[config.mk]
export PLATFORM = ihp-sg13g2
export DESIGN_NAME = inst_fetch_unit
export DESIGN_NICKNAME = d
export VERILOG_FILES = /design/src/rtl/inst_fetch_unit.sv
export SDC_FILE = /design/constraint.sdc
export NUM_CORES = 1
export LEC_CHECK = 0
export BUFFER_PORTS_ARGS = -buffer_cell sg13g2_buf_2
export CAP_MARGIN = 40
export CORE_MARGIN = 20
export CORE_UTILIZATION = 50
export DETAILED_ROUTE_END_ITERATION = 10
export GPL_TIMING_DRIVEN = 0
export PLACE_DENSITY = 0.83
export SLEW_MARGIN = 20
export SYNTH_ARGS = -nofsm -noshare
export SYNTH_HDL_FRONTEND = slang
export SYNTH_SLANG_ARGS = --single-unit
[constraint.sdc]
create_clock -name clk -period 3.69 [get_ports clk]
set_input_delay 0.1845 -clock clk [delete_from_list [all_inputs] [get_ports clk]]
set_output_delay 0.1845 -clock clk [all_outputs]
set_load 0.01 [all_outputs]
[src/rtl/inst_fetch_unit.sv]
// rtl/inst_fetch_unit.sv - credit-based instruction fetch with PC-tagged buffer and redirect squash
// Optional performance counters are enabled by defining IFU_PERF_CNT_EN.
module inst_fetch_unit #(
  parameter logic [31:0] RESET_PC  = 32'h0000_0000,
  parameter int          BUF_DEPTH = 2
) (
  input  logic        clk,
  input  logic        reset,
  input  logic        redirect_valid,
  input  logic [31:0] redirect_pc,
  output logic        imem_req_valid,
  input  logic        imem_req_ready,
  output logic [31:0] imem_req_addr,
  input  logic        imem_resp_valid,
  input  logic [31:0] imem_resp_data,
  output logic        inst_valid,
  input  logic        inst_ready,
  output logic [31:0] inst_data,
  output logic [31:0] inst_pc,
  output logic [31:0] fetch_pc
`ifdef IFU_PERF_CNT_EN
  ,
  output logic [31:0] perf_fetched,
  output logic [31:0] perf_discarded
`endif
);

  localparam int PW = $clog2(BUF_DEPTH);
  localparam int CW = PW + 1;

  logic [31:0]   addr_q   [BUF_DEPTH];
  logic [31:0]   buf_pc   [BUF_DEPTH];
  logic [31:0]   buf_data [BUF_DEPTH];
  logic [PW-1:0] aq_wr, aq_rd;
  logic [PW-1:0] bq_wr, bq_rd;
  logic [CW-1:0] occupancy, outstanding, discard;
  logic [CW:0]   credit_used;
  logic          req_fire, resp_fire, drop, push, pop;
  logic          unused_pc_bits;

  assign unused_pc_bits = ^redirect_pc[1:0];

  // Entries already buffered plus requests still in flight may never exceed the buffer size.
  assign credit_used    = {1'b0, occupancy} + {1'b0, outstanding};
  assign imem_req_valid = !reset && !redirect_valid && (credit_used < (CW+1)'(BUF_DEPTH));
  assign imem_req_addr  = fetch_pc;
  assign req_fire       = imem_req_valid && imem_req_ready;

  // Responses with nothing outstanding are protocol violations and are ignored.
  assign resp_fire = imem_resp_valid && (outstanding != '0);
  assign drop      = resp_fire && ((discard != '0) || redirect_valid);
  assign push      = resp_fire && !drop;

  assign inst_valid = (occupancy != '0);
  assign pop        = inst_valid && inst_ready;
  assign inst_data  = inst_valid ? buf_data[bq_rd] : 32'h0;
  assign inst_pc    = inst_valid ? buf_pc[bq_rd]   : 32'h0;

  always_ff @(posedge clk) begin
    if (reset) begin
      fetch_pc    <= RESET_PC;
      aq_wr       <= '0;
      aq_rd       <= '0;
      bq_wr       <= '0;
      bq_rd       <= '0;
      occupancy   <= '0;
      outstanding <= '0;
      discard     <= '0;
    end else begin
      if (req_fire) begin
        addr_q[aq_wr] <= fetch_pc;
        aq_wr         <= aq_wr + 1'b1;
        fetch_pc      <= fetch_pc + 32'd4;
      end
      if (resp_fire) begin
        aq_rd <= aq_rd + 1'b1;
      end
      outstanding <= outstanding + CW'(req_fire) - CW'(resp_fire);

      if (redirect_valid) begin
        // Everything still in flight after this cycle belongs to the old stream.
        fetch_pc  <= {redirect_pc[31:2], 2'b00};
        discard   <= outstanding - CW'(resp_fire);
        bq_wr     <= '0;
        bq_rd     <= '0;
        occupancy <= '0;
      end else begin
        if (drop) begin
          discard <= discard - 1'b1;
        end
        if (push) begin
          buf_pc[bq_wr]   <= addr_q[aq_rd];
          buf_data[bq_wr] <= imem_resp_data;
          bq_wr           <= bq_wr + 1'b1;
        end
        if (pop) begin
          bq_rd <= bq_rd + 1'b1;
        end
        occupancy <= occupancy + CW'(push) - CW'(pop);
      end
    end
  end

`ifdef IFU_PERF_CNT_EN
  always_ff @(posedge clk) begin
    if (reset) begin
      perf_fetched   <= 32'h0;
      perf_discarded <= 32'h0;
    end else begin
      if (pop) begin
        perf_fetched <= perf_fetched + 32'd1;
      end
      if (drop) begin
        perf_discarded <= perf_discarded + 32'd1;
      end
    end
  end
`endif

endmodule
==> results of run 1 <==
## power by group through the flow
stage / Clock, mW / Sequential, mW / Combinational (mW)
after global placement: 0 / 3.76 / 0.406
after detailed placement: 0 / 3.77 / 0.430
after CTS: 2.22 / 3.75 / 0.438
after floorplan: 0 / 3.74 / 0.296
final: 2.21 / 3.75 / 0.443
after global routing: 2.31 / 3.77 / 0.494
## cell type report
class	instances	share of cell area [%]
Tie cell	232	6.558
Sequential cell	226	43.12
Buffer	130	4.820
Clock buffer	42	6.657
Inverter	13	0.2756
Timing Repair Buffer	259	8.650
Multi-Input combinational cell	742	29.92
## how the worst min path moves through the flow
| stage | slack [ps] | from | cells past startpoint | endpoint |
|---|---|---|---|---|
| 6_report | 80 | redirect_pc[18] | 3 | fetch_pc[18] |
| 5_1_grt | 60 | imem_resp_data[17] | 2 | buf_data[1][17] |
| 4_1_cts | 60 | redirect_pc[26] | 3 | fetch_pc[26] |
| 3_5_place_dp | 280 | addr_q[0][23] | 2 | addr_q[0][23] |
| 3_3_place_gp | 270 | addr_q[0][6] | 2 | addr_q[0][6] |
| 2_1_floorplan | 260 | addr_q[0][18] | 2 | addr_q[0][18] |
## cell usage after synthesis, types with 2 or more instances
cell        n  area (um^2)
dfrbpq_1  226        11070
a21oi_1   184         1669
mux2_1    116         2105
nand2_1   104        754.8
nor2_1     87        631.4
buf_1      76        551.6
nand2b_1   67        607.8
nor2b_1    39        353.8
o21ai_1    37        335.7
buf_2      28        254.0
buf_4      19        275.8
a22oi_1    16        173.6
nand3_1    16        145.2
nand4_1    14        152.4
inv_1      13        70.76
nor3_1     12        108.9
xnor2_1    10        145.2
and2_1      9        81.65
buf_8       6        141.5
nor4_1      5        54.43
a221oi_1    4        58.06
and3_1      4        50.80
xor2_1      3        43.55
and4_1      2        29.03
mux2_2      2        39.92
or2_1       2        18.14
## layer usage
layer   vias up  part of all wire [%]
Metal3      297                    44
Metal2     4244                    52
Metal5        -                 0.013
Metal1     4767                     -
Metal4        4                   3.8
## registers in the layout, indices dropped and copies added, names as in the netlist, named ones only
name and flops:
fetch_pc 30, buf_pc 60, aq_rd 1, bq_rd 1, buf_data 64, occupancy 2
aq_wr 1, addr_q 60, discard 2, bq_wr 1, outstanding 2
## worst max-delay path: stages (launching register included)
cell	delay, ps
dfrbpq_1	170
buf_2	100
o21ai_1	140
or4_1	190
buf_2	120
nor3_1	280
buf_2	180
buf_1	200
buf_4	170
buf_1	240
mux2_1	230
## stage by stage
step	area (um^2)	setup WS (ps)	instances	total power, mW	hold slack, ps
final	25670	1546	1644	6.406	79.61
after global routing	25670	1329	1644	6.571	60.07
after CTS	25670	1497	1644	6.407	64.27
after detailed placement	23960	1545	1602	4.204	275.1
after global placement	23450	1995	1531	4.167	270.1
after floorplan	21740	2318	1343	4.039	260.5
## cells by family after synthesis
group | Yosys count | synth area share [%]
AO/OA/AOI/OAI | 242 | 11.20
XOR/XNOR | 13 | 0.9400
buffers and inverters | 143 | 6.517
flip-flops | 226 | 55.15
multiplexers | 118 | 10.68
other | 2 | 0.07231
AND/OR/NAND/NOR | 369 | 15.43
==> impl_metrics.ini, run 1 <==
[power]
p_leak_nw = 1024
p_switching_mw = 1.064
switching_share_pct = 16.60
pwr-share-comb_pct = 6.9
seqPwrFrac_pct = 58.5
pwr_density_cell_nw_per_um2 = 249.5
intPower_mw = 5.342
ir_worst_vdd_uv = 6389
clkPwrFrac_pct = 34.6

[routing]
wl_per_cell_um = 27.76
metal4_length_um = 1728
vias = 9312
drcViolationCount = 0
routed-wl-metal3_um = 19990
drt-vias-per-instance = 5.664
wl_metal2_um = 23910
drtIter0Drc = 658
wl_um = 45630
postRouteAntennaNets = 0
first_pass_iters = 5

[cts]
cts_setup_buffers = 0
clk_latency_ps = 290
cts_resized = 0
clock-root-buffer = buf_8
cts_tree = built
htree_levels = 3
clockBufferDepth = 3
path_clk_slew_ps = 30
numCtsBuffers = 38
cts-hold-fix-buffers = 0
clkSinkCount = 226

[layout]
nFillCells = 1896
fin_util_pct = 65.26
layout_common_cells = dfrbpq_1 (226), tiehi (226), buf_2 (216)
drive_gt1_share_pct = 17.64
regArea_um2 = 11070
fin_nets = 1712
diodes = 0
multi_input_area_um2 = 7680
syn_to_final_growth_pct = 27.89

[worst_setup_path]
start_kind = flip-flop
cp_max_fo = 8
crit_arrival_ps = 2310
reg2reg_from = outstanding[0]
reg2reg_setup_slack_ps = 1550
worstSetupEndpoint = buf_data[0][30]
r2r_cells = 10
crit_start = outstanding[0]
crit_type = flip-flop to flip-flop
crit_required_ps = 3860
end_kind = flip-flop
r2r_end = buf_data[0][30]

[run_status]
status = complete, no violations

[grt]
track_usage_pct = 10.32
busiest_layer = Metal2
grt_pass1_wl_um = 69550
grt_max_degree = 9
antenna_found_initial = 0
grt.metal3_usage_pct = 15.86
use_metal4_pct = 0.1881
grt_pass1_vias = 9583
metal2_usage_pct = 26.38
grt-ovfl-total = 0

[timing]
hold_viol_final = 0
tightest_slew_ps = 478.7
slew_violations = 0
slew_headroom_pct = 80.91
setup_viol = 0
fin_crit_sh_pct = 58.09
drv_fanout = 0
finClkSkew_ps = 6.239
setup_tns_ps = 0
clock.fmax_mhz = 466.5
finalCriticalPeriod_ps = 2144
rsz0062_at_grt = no

[yosys]
synth-seq-cells = 226
synth_area_um2 = 20070
synthFlopType = dfrbpq_1
synth_seq_area_share_pct = 55.15
yosysWarnings = 1
yosysUniqueCellTypes = 38
synth_cells = 1113
avgSynthCellArea_um2 = 18.04

[placement]
globalplace.congestion = 0.5665
portBuffers = 188
dpl.hpwl_um = 35760

[worst_hold_path]
hold_path.class = input pin to flip-flop

[floorplan]
rows = 52
start_util_pct = 51.02
core_area_um2 = 39340
die_area_um2 = 57780
fp.dieW_um = 240.4
nWellTaps = 0
io_pins = 200
die_y_um = 240.4

[job]
max_cap_viol_count = 0
(Power assumes the default switching activity.)
==> inputs of run 2 (changes only) <==
Settings changed: ABC_AREA from default to 1, PLACE_DENSITY 0.83 to 0.86.
Clock period 3.69 ns to 1.95 ns, I/O delays scaled along.
==> impl_metrics.ini, run 2 <==
[floorplan]
die_y_um = 237.4
core_area_um2 = 37940
nWellTaps = 0
start_util_pct = 51.35
io_pins = 200
fp.dieW_um = 237.4
die_area_um2 = 56350
rows = 51

[cts]
numCtsBuffers = 38
clkSinkCount = 226
clk_latency_ps = 290
clock-root-buffer = buf_8
path_clk_slew_ps = 20
cts_tree = built
clockBufferDepth = 3
htree_levels = 3

[grt]
grt_pass1_vias = 10004
grt-ovfl-total = 0
track_usage_pct = 10.57
grt_pass1_wl_um = 69310
grt_max_degree = 9
antenna_found_initial = 0

[power]
pwr_density_cell_nw_per_um2 = 470.5
p_total_mw = 12.21
ir_worst_vdd_uv = 8067
p_leak_nw = 943.2

[worst_setup_path]
cp_max_fo = 3
r2r_cells = 17
reg2reg_setup_slack_ps = -240
crit_type = flip-flop to flip-flop
reg2reg_from = fetch_pc[2]
r2r_end = fetch_pc[31]
start_kind = flip-flop
crit_arrival_ps = 2350
crit_required_ps = 2110
end_kind = flip-flop

[layout]
diodes = 0
mostFrequentLayoutCell = buf_1
fin_nets = 1862
layout_common_cells = buf_1 (231), tiehi (226), dfrbpq_1 (222)
fin_util_pct = 68.39
top_regs = buf_data (64), addr_q (60), buf_pc (60)
largest_register = buf_data
fin_area_um2 = 25950
drive_gt1_share_pct = 15.61
syn_to_final_growth_pct = 33.18
largest_reg_flops = 64

[placement]
dpl.hpwl_um = 34810
place_ws_ps = -570.5
portBuffers = 190
place_area_um2 = 23410
globalplace.congestion = 0.5946

[run_status]
status = finished with violations
violations = negative setup slack

[yosys]
synth_top_cell_by_area = dfrbpq_1
synthFlopType = dfrbpq_1
synth_top_area_share_pct = 56.83
synthTopCellsByCount = dfrbpq_1 (226), inv_1 (150), o21ai_1 (145), a21oi_1 (133), nand2_1 (131)
avgSynthCellArea_um2 = 16.41
yosys-top-cells-area = dfrbpq_1 (57%), o21ai_1 (6.8%), a21oi_1 (6.2%)
synth_area_um2 = 19480
yosysUniqueCellTypes = 28
synth-seq-cells = 226
synth_cells = 1187
yosysWarnings = 1
yosysMostFrequentCell = dfrbpq_1
synth_seq_area_share_pct = 56.83

[timing]
whs_ps = 20.42
hold_viol_final = 0
tightest_slew_ps = 328.2
rsz0062_at_grt = yes
slew_violations = 0
fin_ws_ps = -239.6
setup_viol = 9
finClkSkew_ps = 9.223
drv_fanout = 0
slew_headroom_pct = 86.91
fin_crit_sh_pct = 112.3
clock.fmax_mhz = 456.7
finalCriticalPeriod_ps = 2190

[routing]
wl_um = 46020
wl_per_cell_um = 25.65
top_layer_used = Metal5
vias = 9948
drt-vias-per-instance = 5.545
postRouteAntennaNets = 0
drtIter0Drc = 653
metal4_length_um = 2695
wl_metal2_um = 24520
drcViolationCount = 0
routed-wl-metal3_um = 18780
first_pass_iters = 5

[worst_hold_path]
hold_depth = 3
hold_path.class = input pin to flip-flop
hold_path.startpoint = imem_resp_data[3]
min_delay_worst_endpoint = buf_data[0][3]

[job]
max_cap_viol_count = 0
[run 2: cell types whose count changed after synthesis, moves of 51 or more]
cell | previous run | this run
inv_1 | 13 | 150
o21ai_1 | 37 | 145
nand2b_1 | 67 | 2
mux2_1 | 116 | 60
a21oi_1 | 184 | 133
[run 2: worst max-delay path: stages, from the launching register on]
cell and delay (ps):
dfrbpq_2 190, nand2_2 60, nor3_2 100, nand4_1 140
buf_1 110, nor3_2 80, buf_2 110, nand4_1 160
nor3_2 140, nand4_1 180, nor3_2 140, nand3_1 100
buf_4 100, nor3_2 140, nand2_2 100, nand2_2 40
nand3_1 90, a21oi_2 70
[run 2: what timing repair did]
item	4_1_cts	5_1_grt
resized for setup	17	18
cloned	0	0
hold buffers	19	2
pin swaps	12	16
endpoints found under the setup margin	20	95
setup buffers	58	20
hold endpoints to repair	33	2
[run 2: worst max path at each step]
stage,slack [ps],endpoint,depth (start not counted),startpoint
6_report,-240,fetch_pc[31],17,fetch_pc[2]
5_1_grt,-390,fetch_pc[31],17,fetch_pc[5]
4_1_cts,-220,fetch_pc[31],15,fetch_pc[2]
3_5_place_dp,-570,fetch_pc[31],15,fetch_pc[2]
3_3_place_gp,-450,fetch_pc[30],15,fetch_pc[2]
2_1_floorplan,-70,fetch_pc[31],15,fetch_pc[2]
[run 2: area by class of cell]
cell class | instances | area, um^2
multi-input combinational | 691 | 6759
tie | 232 | 1684
inverter | 151 | 841.9
buffer | 117 | 880.0
timing repair buffer | 335 | 2994
clock buffer | 42 | 1709
sequential | 226 | 11080
fill | 1709 | 11990
[run 2: power by group]
group	total, mW	switching (mW)	internal, mW
Combinational	0.858	0.474	0.384
Sequential	7.18	0.213	6.97
Clock	4.17	1.37	2.79
Total	12.2	2.06	10.1
[run 2: metal layers]
metal	vias up	global-route usage, %
Metal1	5085	-
Metal2	4474	27.59
Metal3	385	15.31
Metal4	4	0.7714
Metal5	-	0
[run 2: stage by stage]
step / cells / setup TNS, ps
after floorplan: 1417 / -144.4
after global placement: 1607 / -2132
after detailed placement: 1680 / -7126
after CTS: 1795 / -1484
after global routing: 1794 / -2631
final: 1794 / -1204
[run 2: kinds of logic after synthesis]
group,count (synthesis),synth area share [%]
AOI/OAI and AO/OA,338,16.96
DFF,226,56.83
muxes,60,5.588
buffers and inverters,268,8.746
xor gates and xnor gates,4,0.2980
and+or+nand+nor,289,11.50
other,2,0.07451
==> inputs of run 3 (changes only) <==
Settings changed: SKIP_LAST_GASP from default to 1.
==> impl_metrics.ini, run 3 (synthesis results as in run 2) <==
[power]
p_switching_mw = 2.064
pwr_density_cell_nw_per_um2 = 472.4
intPower_mw = 10.14
clkPwrFrac_pct = 34.2
pwr-share-comb_pct = 7.0
seqPwrFrac_pct = 58.8
switching_share_pct = 16.90
p_leak_nw = 946.6
ir_worst_vdd_uv = 8561

[routing]
drt-vias-per-instance = 5.580
postRouteAntennaNets = 0
drtIter0Drc = 693
metal4_length_um = 2664
first_pass_iters = 5
wl_metal2_um = 24650
wl_um = 45980
drcViolationCount = 0
vias = 9955
routed-wl-metal3_um = 18650
wl_per_cell_um = 25.78

[worst_setup_path]
end_kind = flip-flop
cp_num_cells = 16
crit_chain = nand2_2 -> nor3_2 -> nand4_1 -> nor3_2 -> buf_2 -> nand4_1 -> nor3_2 -> nand4_1 -> nor3_2 -> nand3_1 -> buf_4 -> nor3_2 -> nand2_2 -> nand2_2 -> nand3_1 -> a21oi_2
cp_max_fo = 3
start_kind = flip-flop
path_common_cell = nor3_2
crit_start = fetch_pc[3]
critPathSlowestCell = dfrbpq_2
crit_arrival_ps = 2310
reg2reg_from = fetch_pc[3]
crit_required_ps = 2110
reg2reg_setup_slack_ps = -200
path_delay_family = simple AND/OR/NAND/NOR gates
r2r_cells = 16
cp.buffers_inverters = 2
cpPeakStageDelay_ps = 190
r2r_end = fetch_pc[31]
worstSetupEndpoint = fetch_pc[31]
crit_type = flip-flop to flip-flop

[grt]
antenna_found_initial = 0
track_usage_pct = 10.60
grt_max_degree = 9
grt_pass1_vias = 9959
grt-ovfl-total = 0
grt_pass1_wl_um = 69510

[placement]
globalplace.congestion = 0.5946
portBuffers = 190
dpl.cell_count = 1680
dpl.hpwl_um = 34810

[timing]
setup_viol = 7
hold_viol_final = 0
fin_ws_ps = -201.7
setup_tns_ps = -832.3
fin_crit_sh_pct = 110.3
tightest_slew_ps = 328.0
finClkSkew_ps = 9.054
slew_violations = 0
drv_fanout = 0
rsz0062_at_grt = yes
finalCriticalPeriod_ps = 2152
clock.fmax_mhz = 464.7
slew_headroom_pct = 86.92

[cts]
clockBufferDepth = 3
htree_levels = 3
clkSinkCount = 226
clk_latency_ps = 290
numCtsBuffers = 38
clock-root-buffer = buf_8
cts_tree = built
path_clk_slew_ps = 30

[floorplan]
nWellTaps = 0
io_pins = 200
rows = 51
die_y_um = 237.4
die_area_um2 = 56350
core_area_um2 = 37940
fp.dieW_um = 237.4
start_util_pct = 51.35

[layout]
syn_to_final_growth_pct = 32.66
diodes = 0
top_regs = buf_data (64), addr_q (60), buf_pc (60)
largest_reg_flops = 64
layout_common_cells = tiehi (226), buf_1 (222), dfrbpq_1 (222)
fin_nets = 1852
nFillCells = 1723
drive_gt1_share_pct = 15.41
mostFrequentLayoutCell = tiehi
largest_register = buf_data
instances_no_fill = 1784

[run_status]
status = finished with violations
violations = negative setup slack

[worst_hold_path]
hold_path.class = input pin to flip-flop

[job]
max_cap_viol_count = 0
==> run 3: worst min-delay path by stage <==
stage               cells after the start         endpoint          startpoint
finish                                  3  buf_data[1][19]  imem_resp_data[19]
global route                            3   buf_data[1][1]   imem_resp_data[1]
CTS                                     3   buf_data[1][2]   imem_resp_data[2]
detailed placement                      2    addr_q[0][16]       addr_q[0][16]
global placement                        1            aq_rd               aq_rd
floorplan                               2     fetch_pc[11]     redirect_pc[11]
==> run 3: routing by layer <==
metal / track usage (%) / share of wire, %
Metal2: 28.03 / 54
Metal3: 15.28 / 41
Metal4: 0.5221 / 5.8
Metal5: 0 / 0.043
==> run 3: area by class of cell <==
| cell class | count | area, um^2 | share of cell area (%) |
|---|---|---|---|
| flip-flops and latches | 226 | 11080 | 42.87 |
| tie cells | 232 | 1684 | 6.515 |
| inverters | 151 | 840.1 | 3.250 |
| multi-input cells | 691 | 6748 | 26.11 |
| repair buffers | 325 | 2905 | 11.24 |
| plain buffers | 117 | 880.0 | 3.405 |
| clock buffers | 42 | 1709 | 6.613 |
==> run 3: through the flow <==
step | worst slack, ps | utilization, % | hold WS [ps] | power [mW] | area (um^2)
final | -201.7 | 68.12 | 21.34 | 12.21 | 25840
after global routing | -386.8 | 68.12 | 2.147 | 12.54 | 25840
after CTS | -217.1 | 68.13 | 0.07244 | 12.22 | 25850
after detailed placement | -570.5 | 61.71 | 280.8 | 8.012 | 23410
after global placement | -450.0 | 60.32 | 272.9 | 7.927 | 22880
after floorplan | -73.12 | - | 212.0 | 7.693 | 21160
==> run 3: power by group through the flow <==
stage	clock [mW]	combinational, mW	sequential (mW)
floorplan	0	0.531	7.16
global placement	0	0.731	7.20
detailed placement	0	0.790	7.22
CTS	4.20	0.831	7.18
global route	4.36	0.963	7.22
finish	4.17	0.857	7.18
==> run 3: worst min-delay path: stages <==
cell     delay [ps]
buf_2            70
inv_1            40
o21ai_1          60
==> run 3: repair_timing <==
| item | in CTS | in global routing |
|---|---|---|
| setup endpoints to repair | 20 | 96 |
| hold buffers | 19 | 2 |
| resized for setup | 8 | 18 |
| pin swaps | 11 | 17 |
| hold endpoints to repair | 33 | 2 |
| setup buffers | 58 | 14 |
